[config.mk]
export PLATFORM = asap7
export DESIGN_NAME = deadlock_persist_detector
export DESIGN_NICKNAME = d
export VERILOG_FILES = /design/src/rtl/deadlock_persist_detector.sv
export SDC_FILE = /design/constraint.sdc
export NUM_CORES = 1
export LEC_CHECK = 0
export BUFFER_PORTS_ARGS = -buffer_cell BUFx2_ASAP7_75t_R
export CAP_MARGIN = 0
export CORE_MARGIN = 3
export CORE_UTILIZATION = 52
export CORNER = BC
export CTS_CLUSTER_SIZE = 10
export DETAILED_ROUTE_END_ITERATION = 10
export GPL_TIMING_DRIVEN = 0
export PLACE_DENSITY = 0.78
export SLEW_MARGIN = 25
export SYNTH_ARGS = -nofsm -noshare
export SYNTH_HDL_FRONTEND = slang
export SYNTH_SLANG_ARGS = --single-unit
[constraint.sdc]
# times in ps, capacitances in fF
create_clock -name clock -period 260 [get_ports clock]
set_input_delay 26 -clock clock [delete_from_list [all_inputs] [get_ports clock]]
set_output_delay 26 -clock clock [all_outputs]
set_load 5 [all_outputs]
[src/rtl/deadlock_persist_detector.sv]
// Deadlock persistence detector for the cnn_core kernel monitor.
// Declares a sticky deadlock once every dataflow process has been idle or
// blocked, with at least one process not idle and no AXIS port starved, for
// PERSIST_CYCLES consecutive cycles. Captures the offending vectors at the
// declaring edge for the simulation report.
module deadlock_persist_detector #(
    parameter int N_AXIS         = 2,
    parameter int N_INST         = 8,
    parameter int N_IDLE         = 12,
    parameter int PERSIST_CYCLES = 16,
    parameter int CNT_W          = 16
) (
    input  logic              clock,
    input  logic              reset,
    input  logic [N_AXIS-1:0] axis_block_sigs,
    input  logic [N_IDLE-1:0] inst_idle_sigs,
    input  logic [N_INST-1:0] inst_block_sigs,
    input  logic              clear,
    output logic              block,
    output logic [N_INST-1:0] block_snapshot,
    output logic [N_IDLE-1:0] idle_snapshot,
    output logic [CNT_W-1:0]  stall_count
);

    typedef enum logic [1:0] {RUN, SUSPECT, DEADLOCK} state_t;

    // Count value on the edge that completes persistence, and the saturated
    // value held while deadlocked.
    localparam logic [CNT_W-1:0] CNT_LAST = CNT_W'(PERSIST_CYCLES - 1);
    localparam logic [CNT_W-1:0] CNT_SAT  = CNT_W'(PERSIST_CYCLES);

    state_t           state, state_nxt;
    logic [CNT_W-1:0] cnt, cnt_nxt;
    logic             block_nxt;
    logic             load_snap;

    logic active, stuck, ext, cand;

    // Candidate condition: only the per-instance bits take part; the
    // sub-loop idle flags above N_INST are report-only.
    always_comb begin
        active = ~&inst_idle_sigs[N_INST-1:0];
        stuck  = &(inst_idle_sigs[N_INST-1:0] | inst_block_sigs);
        ext    = |axis_block_sigs;
        cand   = active & stuck & ~ext;
    end

    // Next-state, next-count and declaration logic; clear beats cand.
    always_comb begin
        state_nxt = state;
        cnt_nxt   = cnt;
        block_nxt = block;
        load_snap = 1'b0;
        case (state)
            RUN: begin
                cnt_nxt = '0;
                if (!clear && cand) begin
                    if (PERSIST_CYCLES == 1) begin
                        state_nxt = DEADLOCK;
                        cnt_nxt   = CNT_SAT;
                        block_nxt = 1'b1;
                        load_snap = 1'b1;
                    end else begin
                        state_nxt = SUSPECT;
                        cnt_nxt   = CNT_W'(1);
                    end
                end
            end
            SUSPECT: begin
                if (clear || !cand) begin
                    state_nxt = RUN;
                    cnt_nxt   = '0;
                end else if (cnt == CNT_LAST) begin
                    state_nxt = DEADLOCK;
                    cnt_nxt   = CNT_SAT;
                    block_nxt = 1'b1;
                    load_snap = 1'b1;
                end else begin
                    cnt_nxt = cnt + CNT_W'(1);
                end
            end
            DEADLOCK: begin
                if (clear) begin
                    state_nxt = RUN;
                    cnt_nxt   = '0;
                    block_nxt = 1'b0;
                end else begin
                    cnt_nxt = CNT_SAT;
                end
            end
            default: begin
                state_nxt = RUN;
                cnt_nxt   = '0;
                block_nxt = 1'b0;
            end
        endcase
    end

    // State, count, flag and snapshot registers; reset clears everything.
    always_ff @(posedge clock) begin
        if (reset) begin
            state          <= RUN;
            cnt            <= '0;
            block          <= 1'b0;
            block_snapshot <= '0;
            idle_snapshot  <= '0;
        end else begin
            state <= state_nxt;
            cnt   <= cnt_nxt;
            block <= block_nxt;
            if (load_snap) begin
                block_snapshot <= inst_block_sigs;
                idle_snapshot  <= inst_idle_sigs;
            end
        end
    end

    assign stall_count = cnt;

endmodule

[asap7_excerpts/config.mk]
# Some lines of asap7/config.mk
# The design's config.mk overrides what is set with ?=.
export DONT_USE_CELLS          = *x1p*_ASAP7* *xp*_ASAP7*
export DONT_USE_CELLS          += SDF* ICG*
export MIN_ROUTING_LAYER       ?= M2
export MIN_CLK_ROUTING_LAYER   ?= M4
export MAX_ROUTING_LAYER       ?= M7
[asap7_excerpts/tech.lef]
# Some lines of asap7/lef/asap7_tech_1x_201209.lef
LAYER M2
  TYPE ROUTING ;
  DIRECTION HORIZONTAL ;
  WIDTH 0.018 ;
  PITCH 0.045 0.036 ;
END M2
LAYER M3
  TYPE ROUTING ;
  DIRECTION VERTICAL ;
  PITCH 0.036 ;
  WIDTH 0.018 ;
END M3
LAYER M4
  TYPE ROUTING ;
  DIRECTION HORIZONTAL ;
  PITCH 0.048 ;
  WIDTH 0.024 ;
END M4
LAYER M5
  TYPE ROUTING ;
  DIRECTION VERTICAL ;
  PITCH 0.048 ;
  WIDTH 0.024 ;
END M5
LAYER M6
  TYPE ROUTING ;
  DIRECTION HORIZONTAL ;
  PITCH 0.064 ;
  WIDTH 0.032 ;
END M6
LAYER M7
  TYPE ROUTING ;
  DIRECTION VERTICAL ;
  PITCH 0.064 ;
  WIDTH 0.032 ;
  TYPE ROUTING ;
  DIRECTION VERTICAL ;
END M7
# Some lines of asap7/lef/asap7sc7p5t_28_R_1x_220121a.lef
SITE asap7sc7p5t
  CLASS CORE ;
  SIZE 0.054 BY 0.270 ;
END asap7sc7p5t
[asap7_excerpts/setRC.tcl]
# Some lines of asap7/setRC.tcl
# kohm/um and fF/um, for estimates until the routed wires are extracted.
set_layer_rc -layer M2 -resistance 4.62311E-02 -capacitance 1.84542E-01
set_layer_rc -layer M3 -resistance 3.63251E-02 -capacitance 1.53955E-01
set_layer_rc -layer M4 -resistance 2.03083E-02 -capacitance 1.89434E-01
set_layer_rc -layer M5 -resistance 1.93005E-02 -capacitance 1.71593E-01
set_layer_rc -layer M6 -resistance 1.18619E-02 -capacitance 1.76146E-01
set_layer_rc -layer M7 -resistance 1.25311E-02 -capacitance 1.47030E-01
set_wire_rc -signal -resistance 3.23151E-02 -capacitance 1.73323E-01
set_wire_rc -clock -resistance 5.13971E-02 -capacitance 1.44549E-01
[asap7_excerpts/cells.lib]
/* Parts of the Liberty data used for synthesis and timing (excerpt, values as in the source).
   Cells: for some kinds of gate, the type with the most total area after synthesis (run 1). It also
   covers part of the worst setup path after synthesis (run 1). Delay tables are given for some arcs
   of that path, cut to the rows and columns near its slews and loads. The other tables are samples,
   cut to their first index points. Units and nominal conditions, the same in each file, are given
   once. Other cells, attributes and tables are omitted. */
/* asap7/lib/NLDM/asap7sc7p5t_AO_RVT_FF_nldm_211120.lib.gz */
library (asap7sc7p5t_AO_RVT_FF_nldm_211120) {
  delay_model : table_lookup;
  capacitive_load_unit (1,ff);
  leakage_power_unit : "1pW";
  time_unit : "1ps";
  voltage_unit : "1V";
  nom_temperature : 0;
  nom_voltage : 0.77;
  operating_conditions (PVT_0P77V_0C) {
    process : 1;
    temperature : 0;
    voltage : 0.77;
  }
  cell (AO21x1_ASAP7_75t_R) {
    area : 0.08748;
    leakage_power () {
      value : 82.0151;
    }
    pin (Y) {
      direction : output;
      function : "(A1 * A2) + (B)";
    }
    pin (A1) {
      direction : input;
      capacitance : 0.620008;
    }
    pin (A2) {
      direction : input;
      capacitance : 0.634173;
    }
    pin (B) {
      direction : input;
      capacitance : 0.634463;
    }
  }
}
/* asap7/lib/NLDM/asap7sc7p5t_INVBUF_RVT_FF_nldm_220122.lib.gz */
library (asap7sc7p5t_INVBUF_RVT_FF_nldm_211120) {
  lu_table_template (delay_template_7x7_x1) {
    variable_1 : input_net_transition;
    variable_2 : total_output_net_capacitance;
  }
  cell (BUFx3_ASAP7_75t_R) {
    area : 0.08748;
    pin (Y) {
      direction : output;
      function : "A";
      timing () {
        related_pin : "A";
        timing_sense : positive_unate;
        timing_type : combinational;
        cell_fall (delay_template_7x7_x1) {
          index_1 ("10, 20, 40");
          index_2 ("2.88, 5.76");
          values ( \
            "15.4008, 18.1104", \
            "18.4813, 21.196", \
            "23.1935, 26.0286" \
          );
        }
      }
    }
    pin (A) {
      direction : input;
      capacitance : 0.693513;
    }
  }
}
/* asap7/lib/NLDM/asap7sc7p5t_SIMPLE_RVT_FF_nldm_211120.lib.gz */
library (asap7sc7p5t_SIMPLE_RVT_FF_nldm_250407) {
  lu_table_template (delay_template_7x7) {
    variable_1 : input_net_transition;
    variable_2 : total_output_net_capacitance;
  }
  cell (AND2x4_ASAP7_75t_R) {
    area : 0.1458;
    pin (Y) {
      direction : output;
      function : "(A * B)";
      timing () {
        related_pin : "B";
        timing_sense : positive_unate;
        timing_type : combinational;
        cell_rise (delay_template_7x7) {
          index_1 ("10, 20, 40, 80");
          index_2 ("2.88, 5.76");
          values ( \
            "15.5063, 17.9984", \
            "18.0845, 20.5913", \
            "21.4356, 23.9774", \
            "25.8018, 28.368" \
          );
        }
      }
    }
    pin (A) {
      direction : input;
      capacitance : 1.12829;
    }
    pin (B) {
      direction : input;
      capacitance : 1.0873;
    }
  }
  cell (AND4x1_ASAP7_75t_R) {
    area : 0.10206;
    cell_leakage_power : 60.849;
    leakage_power () {
      value : 60.849;
    }
    pin (Y) {
      direction : output;
      function : "(A * B * C * D)";
    }
    pin (A) {
      direction : input;
      capacitance : 0.65759;
    }
    pin (B) {
      direction : input;
      capacitance : 0.613859;
    }
    pin (C) {
      direction : input;
      capacitance : 0.612111;
    }
    pin (D) {
      direction : input;
      capacitance : 0.630056;
    }
  }
  cell (OR3x1_ASAP7_75t_R) {
    area : 0.08748;
    pin (Y) {
      direction : output;
      function : "(A) + (B) + (C)";
      timing () {
        related_pin : "C";
        timing_sense : positive_unate;
        timing_type : combinational;
        cell_fall (delay_template_7x7) {
          index_1 ("20, 40, 80");
          index_2 ("1.44, 2.88");
          values ( \
            "24.8895, 29.1497", \
            "27.5249, 31.9081", \
            "31.6153, 36.1276" \
          );
        }
      }
    }
    pin (A) {
      direction : input;
      capacitance : 0.653695;
    }
    pin (B) {
      direction : input;
      capacitance : 0.613187;
    }
    pin (C) {
      direction : input;
      capacitance : 0.646268;
    }
  }
  cell (OR5x1_ASAP7_75t_R) {
    area : 0.11664;
    pin (Y) {
      direction : output;
      function : "(A) + (B) + (C) + (D) + (E)";
      timing () {
        related_pin : "A";
        timing_sense : positive_unate;
        timing_type : combinational;
        cell_fall (delay_template_7x7) {
          index_1 ("20, 40");
          index_2 ("0.72, 1.44, 2.88");
          values ( \
            "28.3299, 31.511, 36.6507", \
            "33.325, 36.5633, 41.723" \
          );
        }
      }
    }
    pin (A) {
      direction : input;
      capacitance : 0.56734;
    }
    pin (B) {
      direction : input;
      capacitance : 0.522478;
    }
    pin (C) {
      direction : input;
      capacitance : 0.520474;
    }
    pin (D) {
      direction : input;
      capacitance : 0.52088;
    }
    pin (E) {
      direction : input;
      capacitance : 0.561649;
    }
  }
  cell (XNOR2x1_ASAP7_75t_R) {
    area : 0.17496;
    pin (Y) {
      direction : output;
      function : "(A * B) + (!A * !B)";
      timing () {
        related_pin : "B";
        timing_sense : non_unate;
        timing_type : combinational;
        cell_rise (delay_template_7x7) {
          index_1 ("10, 20");
          index_2 ("0.72, 1.44, 2.88");
          values ( \
            "8.69749, 10.626, 14.3929", \
            "10.4827, 12.7339, 16.782" \
          );
        }
      }
    }
    pin (A) {
      direction : input;
      capacitance : 1.68122;
    }
    pin (B) {
      direction : input;
      capacitance : 1.69924;
    }
  }
}
/* asap7/lib/NLDM/asap7sc7p5t_SEQ_RVT_FF_nldm_220123.lib */
library (asap7sc7p5t_SEQ_RVT_FF_nldm_220123) {
  lu_table_template (delay_template_7x7) {
    variable_1 : input_net_transition;
    variable_2 : total_output_net_capacitance;
  }
  power_lut_template (passive_power_template_7x1) {
    variable_1 : input_transition_time;
  }
  cell (DFFHQNx1_ASAP7_75t_R) {
    area : 0.2916;
    leakage_power () {
      value : 150.698;
    }
    pin (QN) {
      direction : output;
      function : "IQN";
      timing () {
        related_pin : "CLK";
        timing_sense : non_unate;
        timing_type : rising_edge;
        cell_fall (delay_template_7x7) {
          index_1 ("5, 10");
          index_2 ("2.88, 5.76");
          values ( \
            "41.5655, 50.4255", \
            "43.095, 51.954" \
          );
        }
      }
    }
    pin (CLK) {
      direction : input;
      capacitance : 0.52201;
      internal_power () {
        when : "(!D * !QN)";
        fall_power (passive_power_template_7x1) {
          index_1 ("5, 10, 20");
          values ( \
            "0.729938, 0.724046, 0.718802" \
          );
        }
      }
    }
    pin (D) {
      direction : input;
      capacitance : 0.62135;
    }
    ff (IQN,IQNN) {
      clocked_on : "CLK";
      next_state : "!D";
    }
  }
}
The excerpt's cells in the synthesized netlist (run 1)
{"cell": "DFFHQNx1", "n": 39, "area_um2": 11.372}
{"cell": "AND4x1", "n": 26, "area_um2": 2.654}
{"cell": "AO21x1", "n": 23, "area_um2": 2.012}
{"cell": "OR3x1", "n": 6, "area_um2": 0.525}
{"cell": "OR5x1", "n": 3, "area_um2": 0.350}
{"cell": "BUFx3", "n": 3, "area_um2": 0.262}
{"cell": "XNOR2x1", "n": 1, "area_um2": 0.175}
{"cell": "AND2x4", "n": 1, "area_um2": 0.146}
{"cell": "other types (23)", "n": 122, "area_um2": 9.871}
{"cell": "all cells", "n": 224, "area_um2": 27.367}

Cell delays on the worst setup path before layout (run 1)
OpenSTA, ideal clock, no wires.
{"block": "synth_path_start", "kind": "flip-flop to flip-flop", "launch_clk_at_ps": 0.0}
{"cell": "DFFHQNx1", "arc": "CLK -> QN", "edge_in_out": "rise -> fall", "input_transition_ps": 0.0, "fanout": 6, "load_cap_fF": 4.16, "arc_delay_ps": 44.0}
{"cell": "OR5x1", "arc": "A -> Y", "edge_in_out": "fall -> fall", "input_transition_ps": 30.8, "fanout": 1, "load_cap_fF": 0.69, "arc_delay_ps": 30.9}
{"cell": "BUFx3", "arc": "A -> Y", "edge_in_out": "fall -> fall", "input_transition_ps": 11.4, "fanout": 7, "load_cap_fF": 5.00, "arc_delay_ps": 17.8}
{"cell": "OR5x1", "arc": "D -> Y", "edge_in_out": "fall -> fall", "input_transition_ps": 11.6, "fanout": 4, "load_cap_fF": 3.24, "arc_delay_ps": 41.6}
{"cell": "OR3x1", "arc": "C -> Y", "edge_in_out": "fall -> fall", "input_transition_ps": 24.6, "fanout": 2, "load_cap_fF": 2.30, "arc_delay_ps": 28.1}
{"cell": "XNOR2x1", "arc": "B -> Y", "edge_in_out": "fall -> rise", "input_transition_ps": 16.5, "fanout": 1, "load_cap_fF": 1.09, "arc_delay_ps": 10.9}
{"cell": "AND2x4", "arc": "B -> Y", "edge_in_out": "rise -> rise", "input_transition_ps": 20.0, "fanout": 1, "load_cap_fF": 0.62, "arc_delay_ps": 16.1}
{"block": "synth_capture", "arrival_ps": 189.4, "required_time_ps": 245.1, "setup_slack_ps": 55.6}

==> impl_metrics.sql, run 1 <==
INSERT INTO impl_metrics (metric_group, metric, value, unit) VALUES
('synth', 'synth_cell_types', '31', ''),
('timing', 'timing.final.crit_share', '81.4', '%'),
('cts', 'root_driver', 'BUFx2_ASAP7_75t_R', ''),
('synth', 'synth-compound-area-share', '13.0', '%'),
('pwr', 'vdd.ir_drop.worst', '1.95', 'mV'),
('cts', 'cts_max_path_buffers', '2', ''),
('pwr', 'power.share.clock', '28.6', '%'),
('timing', 'clock_skew', '2.61', 'ps'),
('cts', 'tritoncts', 'done', ''),
('synth', 'post_synth_and_or_nand_nor_area_fraction', '33.0', '%'),
('floorplanning', 'io_pins', '62', ''),
('synth', 'yosys.cell_count.top_type', 'INVx1_ASAP7_75t_R', ''),
('global_route', 'grt.overflow.total', '0', ''),
('cts', 'number_of_buffers_inserted_during_clock_tree_synthesis', '5', ''),
('synth', 'synth_flop_cell', 'DFFHQNx1_ASAP7_75t_R', ''),
('synth', 'synth_seq_cells', '39', ''),
('synth', 'syn-num-nets', '249', ''),
('placement', 'dp_cells', '335', ''),
('synth', 'synth_top_area_cell', 'DFFHQNx1_ASAP7_75t_R', ''),
('timing', 'tightestPinTransition', '46.0', 'ps'),
('pwr', 'internal-power', '0.000265', 'W'),
('critical_path', 'worst_r2r_endpoint', 'stall_count[15]$_SDFF_PP0_', ''),
('synth', 'netlist_top_cells_count', 'INVx1_ASAP7_75t_R (42), DFFHQNx1_ASAP7_75t_R (39), AND4x1_ASAP7_75t_R (26), AO21x1_ASAP7_75t_R (23), NOR2x1_ASAP7_75t_R (21)', ''),
('global_route', 'grt_usage', '4.44', '%'),
('hold_path', 'hold_end', 'idle_snapshot[10]$_SDFFE_PP0P_', ''),
('synth', 'yosys.area_share.xor_xnor', '2.40', '%'),
('routing', 'remaining_drc_errors', '0', ''),
('synth', 'synthesis.yosys.warnings', '1', ''),
('critical_path', 'critPathCaptureType', 'flop', ''),
('final_layout', 'design.final.nets', '317', ''),
('critical_path', 'arrival_time_at_the_worst_endpoint', '243', 'ps'),
('critical_path', 'timing.critical_path.from_type', 'flop', ''),
('placement', 'port_buffers', '61', ''),
('job', 'maxCapViolations', '0', ''),
('cts', 'clk_transition_reported_paths', '23', 'ps'),
('routing', 'dr_total_vias', '2111', ''),
('routing', 'drt_first_iter_violations', '46', ''),
('synth', 'netlist_area', '27.4', 'um2'),
('timing', 'clock.fmax', '4.72', 'GHz'),
('synth', 'synthCells', '224', ''),
('cts', 'htree_num_levels', '2', ''),
('timing', 'setup_tns', '0', 'ps'),
('cts', 'cts_hold_repair.buffers', '0', ''),
('global_route', 'first_global_vias', '2017', ''),
('cts', 'numClockSinks', '39', ''),
('critical_path', 'worst-endpoint-required', '291', 'ps'),
('final_layout', 'number_of_fillers_in_the_final_layout', '300', ''),
('routing', 'post_drt_wl_per_cell', '1.89', 'um'),
('synth', 'synth.avg_cell_area', '0.122', 'um2'),
('routing', 'totalWireLength', '643', 'um'),
('timing', 'fin_crit', '212', 'ps'),
('pwr', 'combPwrFrac', '6.5', '%'),
('pwr', 'power.share.switching', '23.3', '%'),
('pwr', 'switching_power', '0.0000808', 'W'),
('floorplanning', 'fp.dieW', '13.3', 'um'),
('floorplanning', 'total_number_of_placement_rows', '25', ''),
('critical_path', 'worst-r2r-cell-count', '6', ''),
('final_layout', 'final_cells', '341', ''),
('timing', 'maxSlewHeadroom', '85.6', '%'),
('final_layout', 'seqCellArea', '11.4', 'um2'),
('final_layout', 'synthToLayoutAreaGrowth', '23.2', '%'),
('final_layout', 'multi_input_area', '13.2', 'um2'),
('hold_path', 'hold_start', 'inst_idle_sigs[10]', ''),
('synth', 'combinational_family_with_the_most_area_after_synthesis', 'simple AND/OR/NAND/NOR gates', ''),
('timing', 'setup-violations-final', '0', ''),
('placement', 'dpl.hpwl', '537', 'um'),
('routing', 'detail_route.first_pass.iterations', '2', ''),
('routing', 'detail_route.vias_per_cell', '6.19', ''),
('timing', 'hold_violations', '0', ''),
('status', 'outcome', 'finished clean', ''),
('critical_path', 'worst-r2r-setup-slack', '48', 'ps');
==> layout by cell type (no fill, tap or decap) <==
| cell type | instances |
|---|---|
| NOR2x1_ASAP7_75t_R | 21 |
| AND2x4_ASAP7_75t_R | 1 |
| OR3x1_ASAP7_75t_R | 6 |
| AOI21x1_ASAP7_75t_R | 1 |
| AND4x1_ASAP7_75t_R | 26 |
| AND5x1_ASAP7_75t_R | 1 |
| INVx1_ASAP7_75t_R | 42 |
| AND4x2_ASAP7_75t_R | 2 |
| OR3x4_ASAP7_75t_R | 1 |
| NAND2x1_ASAP7_75t_R | 9 |
| BUFx2_ASAP7_75t_R | 76 |
| OA21x2_ASAP7_75t_R | 2 |
| DFFHQNx1_ASAP7_75t_R | 39 |
| NAND3x1_ASAP7_75t_R | 1 |
| AND2x2_ASAP7_75t_R | 4 |
| XNOR2x1_ASAP7_75t_R | 1 |
| OR4x1_ASAP7_75t_R | 1 |
| XOR2x2_ASAP7_75t_R | 1 |
| OR4x2_ASAP7_75t_R | 1 |
| OR5x1_ASAP7_75t_R | 3 |
| OA211x2_ASAP7_75t_R | 1 |
| BUFx3_ASAP7_75t_R | 3 |
| OAI21x1_ASAP7_75t_R | 3 |
| OAI22x1_ASAP7_75t_R | 2 |
| AOI211x1_ASAP7_75t_R | 1 |
| OA22x2_ASAP7_75t_R | 2 |
| AO21x1_ASAP7_75t_R | 23 |
| AND3x1_ASAP7_75t_R | 12 |
| OR2x2_ASAP7_75t_R | 2 |
| XNOR2x2_ASAP7_75t_R | 2 |
| AND5x2_ASAP7_75t_R | 1 |
==> final cells by class <==
cell class	instances	share of cell area (%)
plain buffers	12	2.72
clock buffers	6	1.30
multi-input cells	131	39.3
repair buffers	61	13.2
inverters	42	5.45
well taps	50	4.33
flip-flops and latches	39	33.7
==> sequential cells by signal, summed over array words and instances, names as in the netlist <==
register        cells
idle_snapshot      12
block               1
state               2
stall_count        16
block_snapshot      8
==> worst max path at each step <==
| stage | start | slack (ps) | endpoint | cells after the start |
|---|---|---|---|---|
| 2_1_floorplan | stall_count[0]$_SDFF_PP0_ | 56 | stall_count[15]$_SDFF_PP0_ | 6 |
| 3_3_place_gp | stall_count[4]$_SDFF_PP0_ | 50 | stall_count[15]$_SDFF_PP0_ | 6 |
| 3_5_place_dp | stall_count[0]$_SDFF_PP0_ | 48 | stall_count[15]$_SDFF_PP0_ | 6 |
| 4_1_cts | stall_count[0]$_SDFF_PP0_ | 51 | stall_count[15]$_SDFF_PP0_ | 6 |
| 5_1_grt | stall_count[0]$_SDFF_PP0_ | 44 | idle_snapshot[0]$_SDFFE_PP0P_ | 6 |
| 6_report | stall_count[0]$_SDFF_PP0_ | 48 | stall_count[15]$_SDFF_PP0_ | 6 |
==> per-layer routing <==
layer	vias up	routed length, um	global-route usage (%)	part of all wire, %
M1	885	-	-	-
M2	1057	230	8.35	36
M3	116	247	7.28	38
M4	51	91	3.41	14
M5	2	74	3.10	12
M6	0	0	0	0
M7	-	0	0	0
==> cell families after synthesis <==
logic type,count (synthesis)
AO/OA/AOI/OAI,35
XOR/XNOR,4
buffers and inverters,54
AND/OR/NAND/NOR,92
flip-flops,39
==> stage by stage <==
| step | hold WS, ps | total power (W) | util [%] | area (um2) | setup WS [ps] |
|---|---|---|---|---|---|
| final | 7.14 | 0.000346 | 69.5 | 33.7 | 48.2 |
| after global routing | 4.66 | 0.000354 | 69.5 | 33.7 | 43.5 |
| after CTS | 6.47 | 0.000347 | 69.5 | 33.7 | 50.5 |
| after detailed placement | 44.8 | 0.000256 | 68.6 | 33.3 | 47.9 |
| after global placement | 44.2 | 0.000256 | 68.6 | 33.3 | 49.6 |
| after floorplan | 33.5 | 0.000244 | - | 27.4 | 55.6 |
==> power by group through the flow <==
stage                     clock [W]  combinational, W  sequential (W)
final                     0.0000990         0.0000226        0.000224
after floorplan                   0        0.00000999        0.000234
after CTS                  0.000100         0.0000226        0.000224
after global placement            0         0.0000226        0.000234
after global routing       0.000106         0.0000236        0.000225
after detailed placement          0         0.0000225        0.000234
==> worst max-delay path: stages (launching register included) <==
cell and delay, ps:
DFFHQNx1_ASAP7_75t_R 52, OR5x1_ASAP7_75t_R 32, BUFx3_ASAP7_75t_R 18, OR5x1_ASAP7_75t_R 44, OR3x1_ASAP7_75t_R 29, XNOR2x1_ASAP7_75t_R 12, AND2x4_ASAP7_75t_R 15
Power figures use the tool's default switching activity.
==> run 2, diff against run 1 <==
- ABC_AREA: default -> 1
- CORE_UTILIZATION: 52 -> 55
- PLACE_DENSITY: 0.78 -> 0.8
- clock period: 260 -> 214 ps (I/O delays scaled with it)
==> run 2 against run 1 <==
The run now ends with hold timing unresolved. Register-to-register slack got worse by 26 ps. Global-route usage up 0.29 points. Via count grew 12%. Power up 41%. First-iteration DRC count grew 24%. Clock-buffer cell count grew 1. Sequential cell count unchanged. Critical path type unchanged. Largest cell class unchanged. Largest power group unchanged.
==> impl_metrics.sql, run 2 <==
INSERT INTO impl_metrics (metric_group, metric, value, unit) VALUES
('synth', 'synthCells', '273', ''),
('critical_path', 'crit_type', 'flop to flop', ''),
('timing', 'fin_hold_ws', '-0.153', 'ps'),
('routing', 'dr_total_vias', '2367', ''),
('timing', 'setup-violations-final', '0', ''),
('global_route', 'first_global_vias', '2445', ''),
('status', 'outcome', 'finished with violations', ''),
('timing', 'clock_skew', '4.98', 'ps'),
('pwr', 'total_leakage_power', '27.9', 'nW'),
('timing', 'setup_tns', '0', 'ps'),
('pwr', 'power.share.switching', '24.7', '%'),
('critical_path', 'worst-r2r-setup-slack', '22', 'ps'),
('floorplanning', 'initial_utilization', '56.9', '%'),
('final_layout', 'largest_register_ff_count', '16', ''),
('timing', 'fin_crit', '192', 'ps'),
('pwr', 'power.share.clock', '35.5', '%'),
('critical_path', 'worstPathMaxFanout', '10', ''),
('synth', 'netlist_area', '35.8', 'um2'),
('final_layout', 'share_of_layout_cells_above_drive_strength_1', '38.2', '%'),
('status', 'violated_checks', 'hold timing', ''),
('synth', 'synth-seq-area-share', '31.7', '%'),
('routing', 'remaining_drc_errors', '0', ''),
('critical_path', 'crit-reg2reg-launch', 'stall_count[0]$_SDFF_PP0_', ''),
('cts', 'cts_hold_repair.buffers', '12', ''),
('timing', 'unrepaired_setup_endpoints_after_global_routing', 'no', ''),
('cts', 'clk_transition_reported_paths', '31', 'ps'),
('floorplanning', 'overall_die_height', '14.1', 'um'),
('timing', 'drv_slew', '0', ''),
('hold_path', 'hold_start', 'reset', ''),
('floorplanning', 'core-area', '63.0', 'um2'),
('critical_path', 'worst-r2r-cell-count', '7', ''),
('critical_path', 'timing.critical_path.from_type', 'flop', ''),
('global_route', 'pin_count_of_the_biggest_net_entering_global_routing', '13', ''),
('hold_path', 'hold_path.class', 'input pin to flop', ''),
('timing', 'tightestPinTransition', '47.0', 'ps'),
('final_layout', 'design.final.nets', '380', ''),
('timing', 'hold_violations', '1', ''),
('placement', 'port_buffers', '60', ''),
('critical_path', 'worst-endpoint-required', '245', 'ps'),
('placement', 'dpl.hpwl', '624', 'um'),
('cts', 'cts_repair_resize_count', '0', ''),
('routing', 'm4RoutedLength', '85', 'um'),
('floorplanning', 'io_pins', '62', ''),
('routing', 'detail_route.first_pass.iterations', '4', ''),
('routing', 'ant_nets', '0', ''),
('cts', 'htree_num_levels', '2', ''),
('routing', 'drt_first_iter_violations', '57', ''),
('job', 'maxCapViolations', '0', ''),
('critical_path', 'critPathCaptureType', 'flop', ''),
('final_layout', 'most_used_cells_in_the_layout_excluding_fill_and_tap_cells', 'BUFx2_ASAP7_75t_R (83), INVx1_ASAP7_75t_R (41), DFFHQNx1_ASAP7_75t_R (39), NOR2x1_ASAP7_75t_R (30), AOI21x1_ASAP7_75t_R (25)', ''),
('global_route', 'grt_usage', '4.72', '%'),
('synth', 'synth.area.top_cells', 'DFFHQNx1_ASAP7_75t_R (32%), NAND3x1_ASAP7_75t_R (10%), AOI21x1_ASAP7_75t_R (8.1%)', ''),
('critical_path', 'critical_path.startpoint', 'stall_count[0]$_SDFF_PP0_', ''),
('pwr', 'internal-power', '0.000368', 'W'),
('timing', 'maxSlewHeadroom', '85.3', '%'),
('final_layout', 'synthToLayoutAreaGrowth', '22.2', '%'),
('floorplanning', 'total_number_of_placement_rows', '29', ''),
('placement', 'dp_cells', '391', ''),
('routing', 'totalWireLength', '748', 'um'),
('placement', 'gp_congestion', '0.534', ''),
('routing', 'routed_length_on_m3', '353', 'um'),
('synth', 'netlist_top_cells_count', 'INVx1_ASAP7_75t_R (41), DFFHQNx1_ASAP7_75t_R (39), NOR2x1_ASAP7_75t_R (30), AOI21x1_ASAP7_75t_R (25)', ''),
('synth', 'synth_largest_type_area_fraction', '31.7', '%'),
('synth', 'synth.avg_cell_area', '0.131', 'um2'),
('synth', 'synthesis.yosys.warnings', '1', ''),
('synth', 'synth_flop_cell', 'DFFHQNx1_ASAP7_75t_R', ''),
('cts', 'root_driver', 'BUFx2_ASAP7_75t_R', ''),
('synth', 'yosys.cell_count.top_type', 'INVx1_ASAP7_75t_R', ''),
('cts', 'insertion_delay', '40', 'ps'),
('cts', 'cts_max_path_buffers', '2', ''),
('pwr', 'pwr-share-seq', '55.9', '%'),
('cts', 'number_of_buffers_inserted_during_clock_tree_synthesis', '5', ''),
('cts', 'tritoncts', 'done', ''),
('synth', 'syn-num-nets', '298', ''),
('hold_path', 'hold_depth', '3', ''),
('timing', 'timing.final.crit_share', '89.8', '%'),
('cts', 'numClockSinks', '39', ''),
('routing', 'wl_m2', '264', 'um'),
('synth', 'synth_cell_types', '28', ''),
('cts', 'cts_setup_buffers', '0', ''),
('timing', 'clock.fmax', '5.20', 'GHz'),
('pwr', 'switching_power', '0.000120', 'W'),
('final_layout', 'final_common_cell', 'BUFx2_ASAP7_75t_R', ''),
('critical_path', 'worst_r2r_endpoint', 'stall_count[0]$_SDFF_PP0_', ''),
('floorplanning', 'dieArea', '198', 'um2'),
('pwr', 'power-per-cell-area', '11100', 'nW/um2'),
('floorplanning', 'fp.dieW', '14.1', 'um'),
('synth', 'synth_seq_cells', '39', ''),
('pwr', 'vdd.ir_drop.worst', '3.11', 'mV'),
('critical_path', 'arrival_time_at_the_worst_endpoint', '224', 'ps'),
('pwr', 'combPwrFrac', '8.6', '%'),
('routing', 'post_drt_wl_per_cell', '1.81', 'um'),
('routing', 'detail_route.vias_per_cell', '5.72', ''),
('global_route', 'grt_first_pass_wirelength', '1210', 'um'),
('synth', 'synth_top_area_cell', 'DFFHQNx1_ASAP7_75t_R', ''),
('global_route', 'grt.overflow.total', '0', ''),
('synth', 'asyncSetResetFlopFracSynth', '0', '%'),
('final_layout', 'final_cells', '414', ''),
('hold_path', 'hold_end', 'idle_snapshot[6]$_SDFFE_PP0P_', ''),
('final_layout', 'antenna_cells', '0', '');
-- run 2: cell families after synthesis --
group | synth area share [%]
compound gates | 17.5
simple gates | 36.3
xor+xnor | 4.92
buf+inv | 9.61
flops | 31.7
-- run 2: area by class of cell --
cell class,instances,area [um2]
inverter,47,2.14
clock inverter,1,0.0729
timing repair buffer,75,5.47
fill,355,19.2
buffer,12,1.30
tap,58,1.69
sequential,39,11.4
clock buffer,7,0.714
multi-input combinational,175,21.0
-- run 2: worst max-delay path by stage --
stage,endpoint
CTS,stall_count[0]$_SDFF_PP0_
finish,stall_count[0]$_SDFF_PP0_
global route,stall_count[0]$_SDFF_PP0_
detailed placement,stall_count[0]$_SDFF_PP0_
global placement,stall_count[0]$_SDFF_PP0_
floorplan,block_snapshot[0]$_SDFFE_PP0P_
-- run 2: layer usage --
metal	vias up	GRT usage, %
M3	97	9.23
M6	0	0
M7	-	0
M2	1211	9.37
M4	40	2.46
M1	1017	-
M5	2	2.00
-- run 2: stage by stage --
| stage | hold slack (ps) | power [W] | area, um2 | setup WS, ps | util (%) |
|---|---|---|---|---|---|
| CTS | 0.354 | 0.000489 | 43.6 | 21.6 | 69.1 |
| detailed placement | 34.7 | 0.000320 | 41.9 | 21.7 | 66.5 |
| global placement | 34.1 | 0.000320 | 41.9 | 23.6 | 66.5 |
| global route | 0.0644 | 0.000501 | 43.8 | 9.84 | 69.5 |
| finish | -0.153 | 0.000488 | 43.8 | 21.7 | 69.5 |
| floorplan | 27.8 | 0.000302 | 35.8 | 31.4 | - |
-- run 2: critical path: stages (launching register included) --
cell	delay, ps
DFFHQNx1_ASAP7_75t_R	52
NOR2x2_ASAP7_75t_R	20
NAND2x2_ASAP7_75t_R	16
NOR2x1_ASAP7_75t_R	18
AOI21x1_ASAP7_75t_R	23
NAND3x2_ASAP7_75t_R	20
BUFx12f_ASAP7_75t_R	23
OAI21x1_ASAP7_75t_R	10
-- run 2: power groups by stage --
stage	clock (W)	sequential, W	combinational [W]
floorplan	0	0.000284	0.0000182
global placement	0	0.000284	0.0000358
detailed placement	0	0.000284	0.0000359
CTS	0.000175	0.000273	0.0000409
global route	0.000184	0.000273	0.0000440
finish	0.000173	0.000273	0.0000419
==> run 3, diff against run 2 <==
- BUFFER_PORTS_ARGS: -buffer_cell BUFx2_ASAP7_75t_R -> default
- CORE_UTILIZATION: 55 -> 60
- DONT_BUFFER_PORTS: default -> 1
- PLACE_DENSITY: 0.8 -> 0.76
==> run 3 against run 2 <==
The flow now finishes without violations. First-iteration DRC count fell by 21%. Cell count fell by 8.7%. Worst setup slack got worse by 13 ps. Sequential power barely moved. Sequential cell count did not move. Sequential share of layout area rose by 1.5 points. Register-to-register slack got worse by 13 ps. Routed wire length rose by 0.40%. Largest power group unchanged.
==> impl_metrics.sql, run 3 (synthesis gave the netlist of run 2 again) <==
INSERT INTO impl_metrics (metric_group, metric, value, unit) VALUES
('global_route', 'grt.overflow.total', '0', ''),
('cts', 'root_driver', 'BUFx2_ASAP7_75t_R', ''),
('pwr', 'power-per-cell-area', '11500', 'nW/um2'),
('routing', 'detail_route.first_pass.iterations', '2', ''),
('critical_path', 'worst-endpoint-required', '242', 'ps'),
('placement', 'port_buffers', '0', ''),
('global_route', 'grt_first_pass_wirelength', '1160', 'um'),
('critical_path', 'worst-path-buf-inv', '3', ''),
('placement', 'gp_congestion', '0.524', ''),
('cts', 'clk_transition_reported_paths', '27', 'ps'),
('cts', 'number_of_buffers_inserted_during_clock_tree_synthesis', '5', ''),
('critical_path', 'critPathMaxStageDelay', '56', 'ps'),
('timing', 'unrepaired_setup_endpoints_after_global_routing', 'no', ''),
('job', 'maxCapViolations', '0', ''),
('hold_path', 'hold_path.class', 'input pin to flop', ''),
('global_route', 'first_global_vias', '2300', ''),
('timing', 'drv_slew', '0', ''),
('final_layout', 'largest_register_ff_count', '16', ''),
('floorplanning', 'io_pins', '62', ''),
('floorplanning', 'total_number_of_placement_rows', '27', ''),
('pwr', 'total_leakage_power', '26.7', 'nW'),
('cts', 'tritoncts', 'done', ''),
('critical_path', 'timing.critical_path.from_type', 'flop', ''),
('critical_path', 'critical-path-slowest-cell', 'DFFHQNx1_ASAP7_75t_R', ''),
('timing', 'fin_crit', '205', 'ps'),
('global_route', 'pin_count_of_the_biggest_net_entering_global_routing', '13', ''),
('timing', 'setup-violations-final', '0', ''),
('floorplanning', 'core-area', '55.9', 'um2'),
('routing', 'totalWireLength', '751', 'um'),
('final_layout', 'synthToLayoutAreaGrowth', '15.3', '%'),
('cts', 'cts_repair_resize_count', '0', ''),
('timing', 'clock_skew', '4.07', 'ps'),
('routing', 'remaining_drc_errors', '0', ''),
('final_layout', 'design.final.nets', '348', ''),
('floorplanning', 'dieArea', '188', 'um2'),
('floorplanning', 'fp.dieW', '13.7', 'um'),
('cts', 'cts_hold_repair.buffers', '42', ''),
('cts', 'htree_num_levels', '2', ''),
('final_layout', 'final_cells', '378', ''),
('critical_path', 'critPathCaptureType', 'flop', ''),
('critical_path', 'worstPathCellList', 'INVx2, OR3x1, NOR2x1, AND2x2, BUFx3, NAND3x1, BUFx2, AOI21x1', ''),
('final_layout', 'utilization', '73.9', '%'),
('placement', 'dp_cells', '327', ''),
('timing', 'setup_slack', '8.61', 'ps'),
('pwr', 'vdd.ir_drop.worst', '3.67', 'mV'),
('critical_path', 'worstPathMaxFanout', '10', ''),
('final_layout', 'most_used_cells_in_the_layout_excluding_fill_and_tap_cells', 'BUFx2_ASAP7_75t_R (51), INVx1_ASAP7_75t_R (41), DFFHQNx1_ASAP7_75t_R (39), NOR2x1_ASAP7_75t_R (30), AOI21x1_ASAP7_75t_R (25)', ''),
('timing', 'hold_violations', '0', ''),
('routing', 'drt_first_iter_violations', '45', ''),
('cts', 'cts_setup_buffers', '0', ''),
('cts', 'cts_max_path_buffers', '2', ''),
('final_layout', 'share_of_layout_cells_above_drive_strength_1', '32.1', '%'),
('critical_path', 'crit_type', 'flop to flop', ''),
('pwr', 'finalPower', '0.000476', 'W'),
('critical_path', 'arrival_time_at_the_worst_endpoint', '234', 'ps'),
('final_layout', 'final_common_cell', 'BUFx2_ASAP7_75t_R', ''),
('timing', 'setup_tns', '0', 'ps'),
('cts', 'insertion_delay', '40', 'ps'),
('floorplanning', 'initial_utilization', '64.1', '%'),
('routing', 'dr_total_vias', '2309', ''),
('placement', 'dpl.hpwl', '588', 'um'),
('timing', 'maxSlewHeadroom', '84.0', '%'),
('timing', 'tightestPinTransition', '51.1', 'ps'),
('routing', 'post_drt_wl_per_cell', '1.99', 'um'),
('final_layout', 'antenna_cells', '0', ''),
('cts', 'numClockSinks', '39', ''),
('timing', 'timing.final.crit_share', '96.0', '%'),
('routing', 'ant_nets', '0', ''),
('placement', 'dp_worst_setup_slack', '19.0', 'ps'),
('global_route', 'grt_usage', '4.86', '%'),
('timing', 'clock.fmax', '4.87', 'GHz'),
('floorplanning', 'overall_die_height', '13.7', 'um'),
('routing', 'detail_route.vias_per_cell', '6.11', ''),
('status', 'outcome', 'finished clean', ''),
('critical_path', 'critical-path-top-delay-family', 'simple AND/OR/NAND/NOR gates', '');
==> run 3: changes by cell type in the layout (fill, tap and decap cells not counted), sizes merged <==
cell / change
BUF: -32
==> run 3: worst reg2reg max path: cells and delay by family (launching register included) <==
kind	cells	stage delay, ps
compound gates	1	8
buf+inv	3	61
flops	1	56
simple gates	4	69
==> run 3: layout make-up <==
| type | count | area (um2) |
|---|---|---|
| Clock inverter | 1 | 0.0729 |
| Fill cell | 302 | 14.6 |
| Tap cell | 54 | 1.57 |
| Sequential cell | 39 | 11.4 |
| Timing Repair Buffer | 43 | 3.13 |
| Buffer | 12 | 1.30 |
| Inverter | 47 | 2.14 |
| Multi-Input combinational cell | 175 | 21.0 |
| Clock buffer | 7 | 0.714 |
==> run 3: power breakdown <==
part | internal, W | switching (W) | total (W) | leakage [nW]
Clock | 0.0000771 | 0.0000943 | 0.000171 | 0.582
Combinational | 0.0000133 | 0.0000186 | 0.0000318 | 19.7
Sequential | 0.000273 | 0.000000152 | 0.000273 | 6.44
==> run 3: worst paths after layout <==
| kind | from | slack, ps | end | cells after the start |
|---|---|---|---|---|
| worst min-delay path | clear | 4 | block$_SDFFE_PP0P_ | 4 |
| worst min register to register | block$_SDFFE_PP0P_ | 38 | block$_SDFFE_PP0P_ | 1 |
| worst max register to register | stall_count[7]$_SDFF_PP0_ | 9 | idle_snapshot[10]$_SDFFE_PP0P_ | 8 |
| worst max-delay path | stall_count[7]$_SDFF_PP0_ | 9 | idle_snapshot[10]$_SDFFE_PP0P_ | 8 |
==> run 3: per-layer routing <==
| metal | GRT usage [%] | up-vias | wire, um |
|---|---|---|---|
| M1 | - | 953 | - |
| M2 | 8.41 | 1186 | 231 |
| M3 | 9.67 | 124 | 356 |
| M4 | 3.56 | 44 | 111 |
| M5 | 2.13 | 2 | 50 |
| M6 | 0 | 0 | 0 |
| M7 | 0 | - | 0 |
==> run 3: per-stage QoR <==
| step | cell area (um2) | hold slack (ps) |
|---|---|---|
| global route | 41.3 | 0.925 |
| detailed placement | 37.4 | 28.7 |
| finish | 41.3 | 4.00 |
| CTS | 41.2 | 0.658 |
| global placement | 37.4 | 28.5 |
| floorplan | 35.8 | 27.8 |
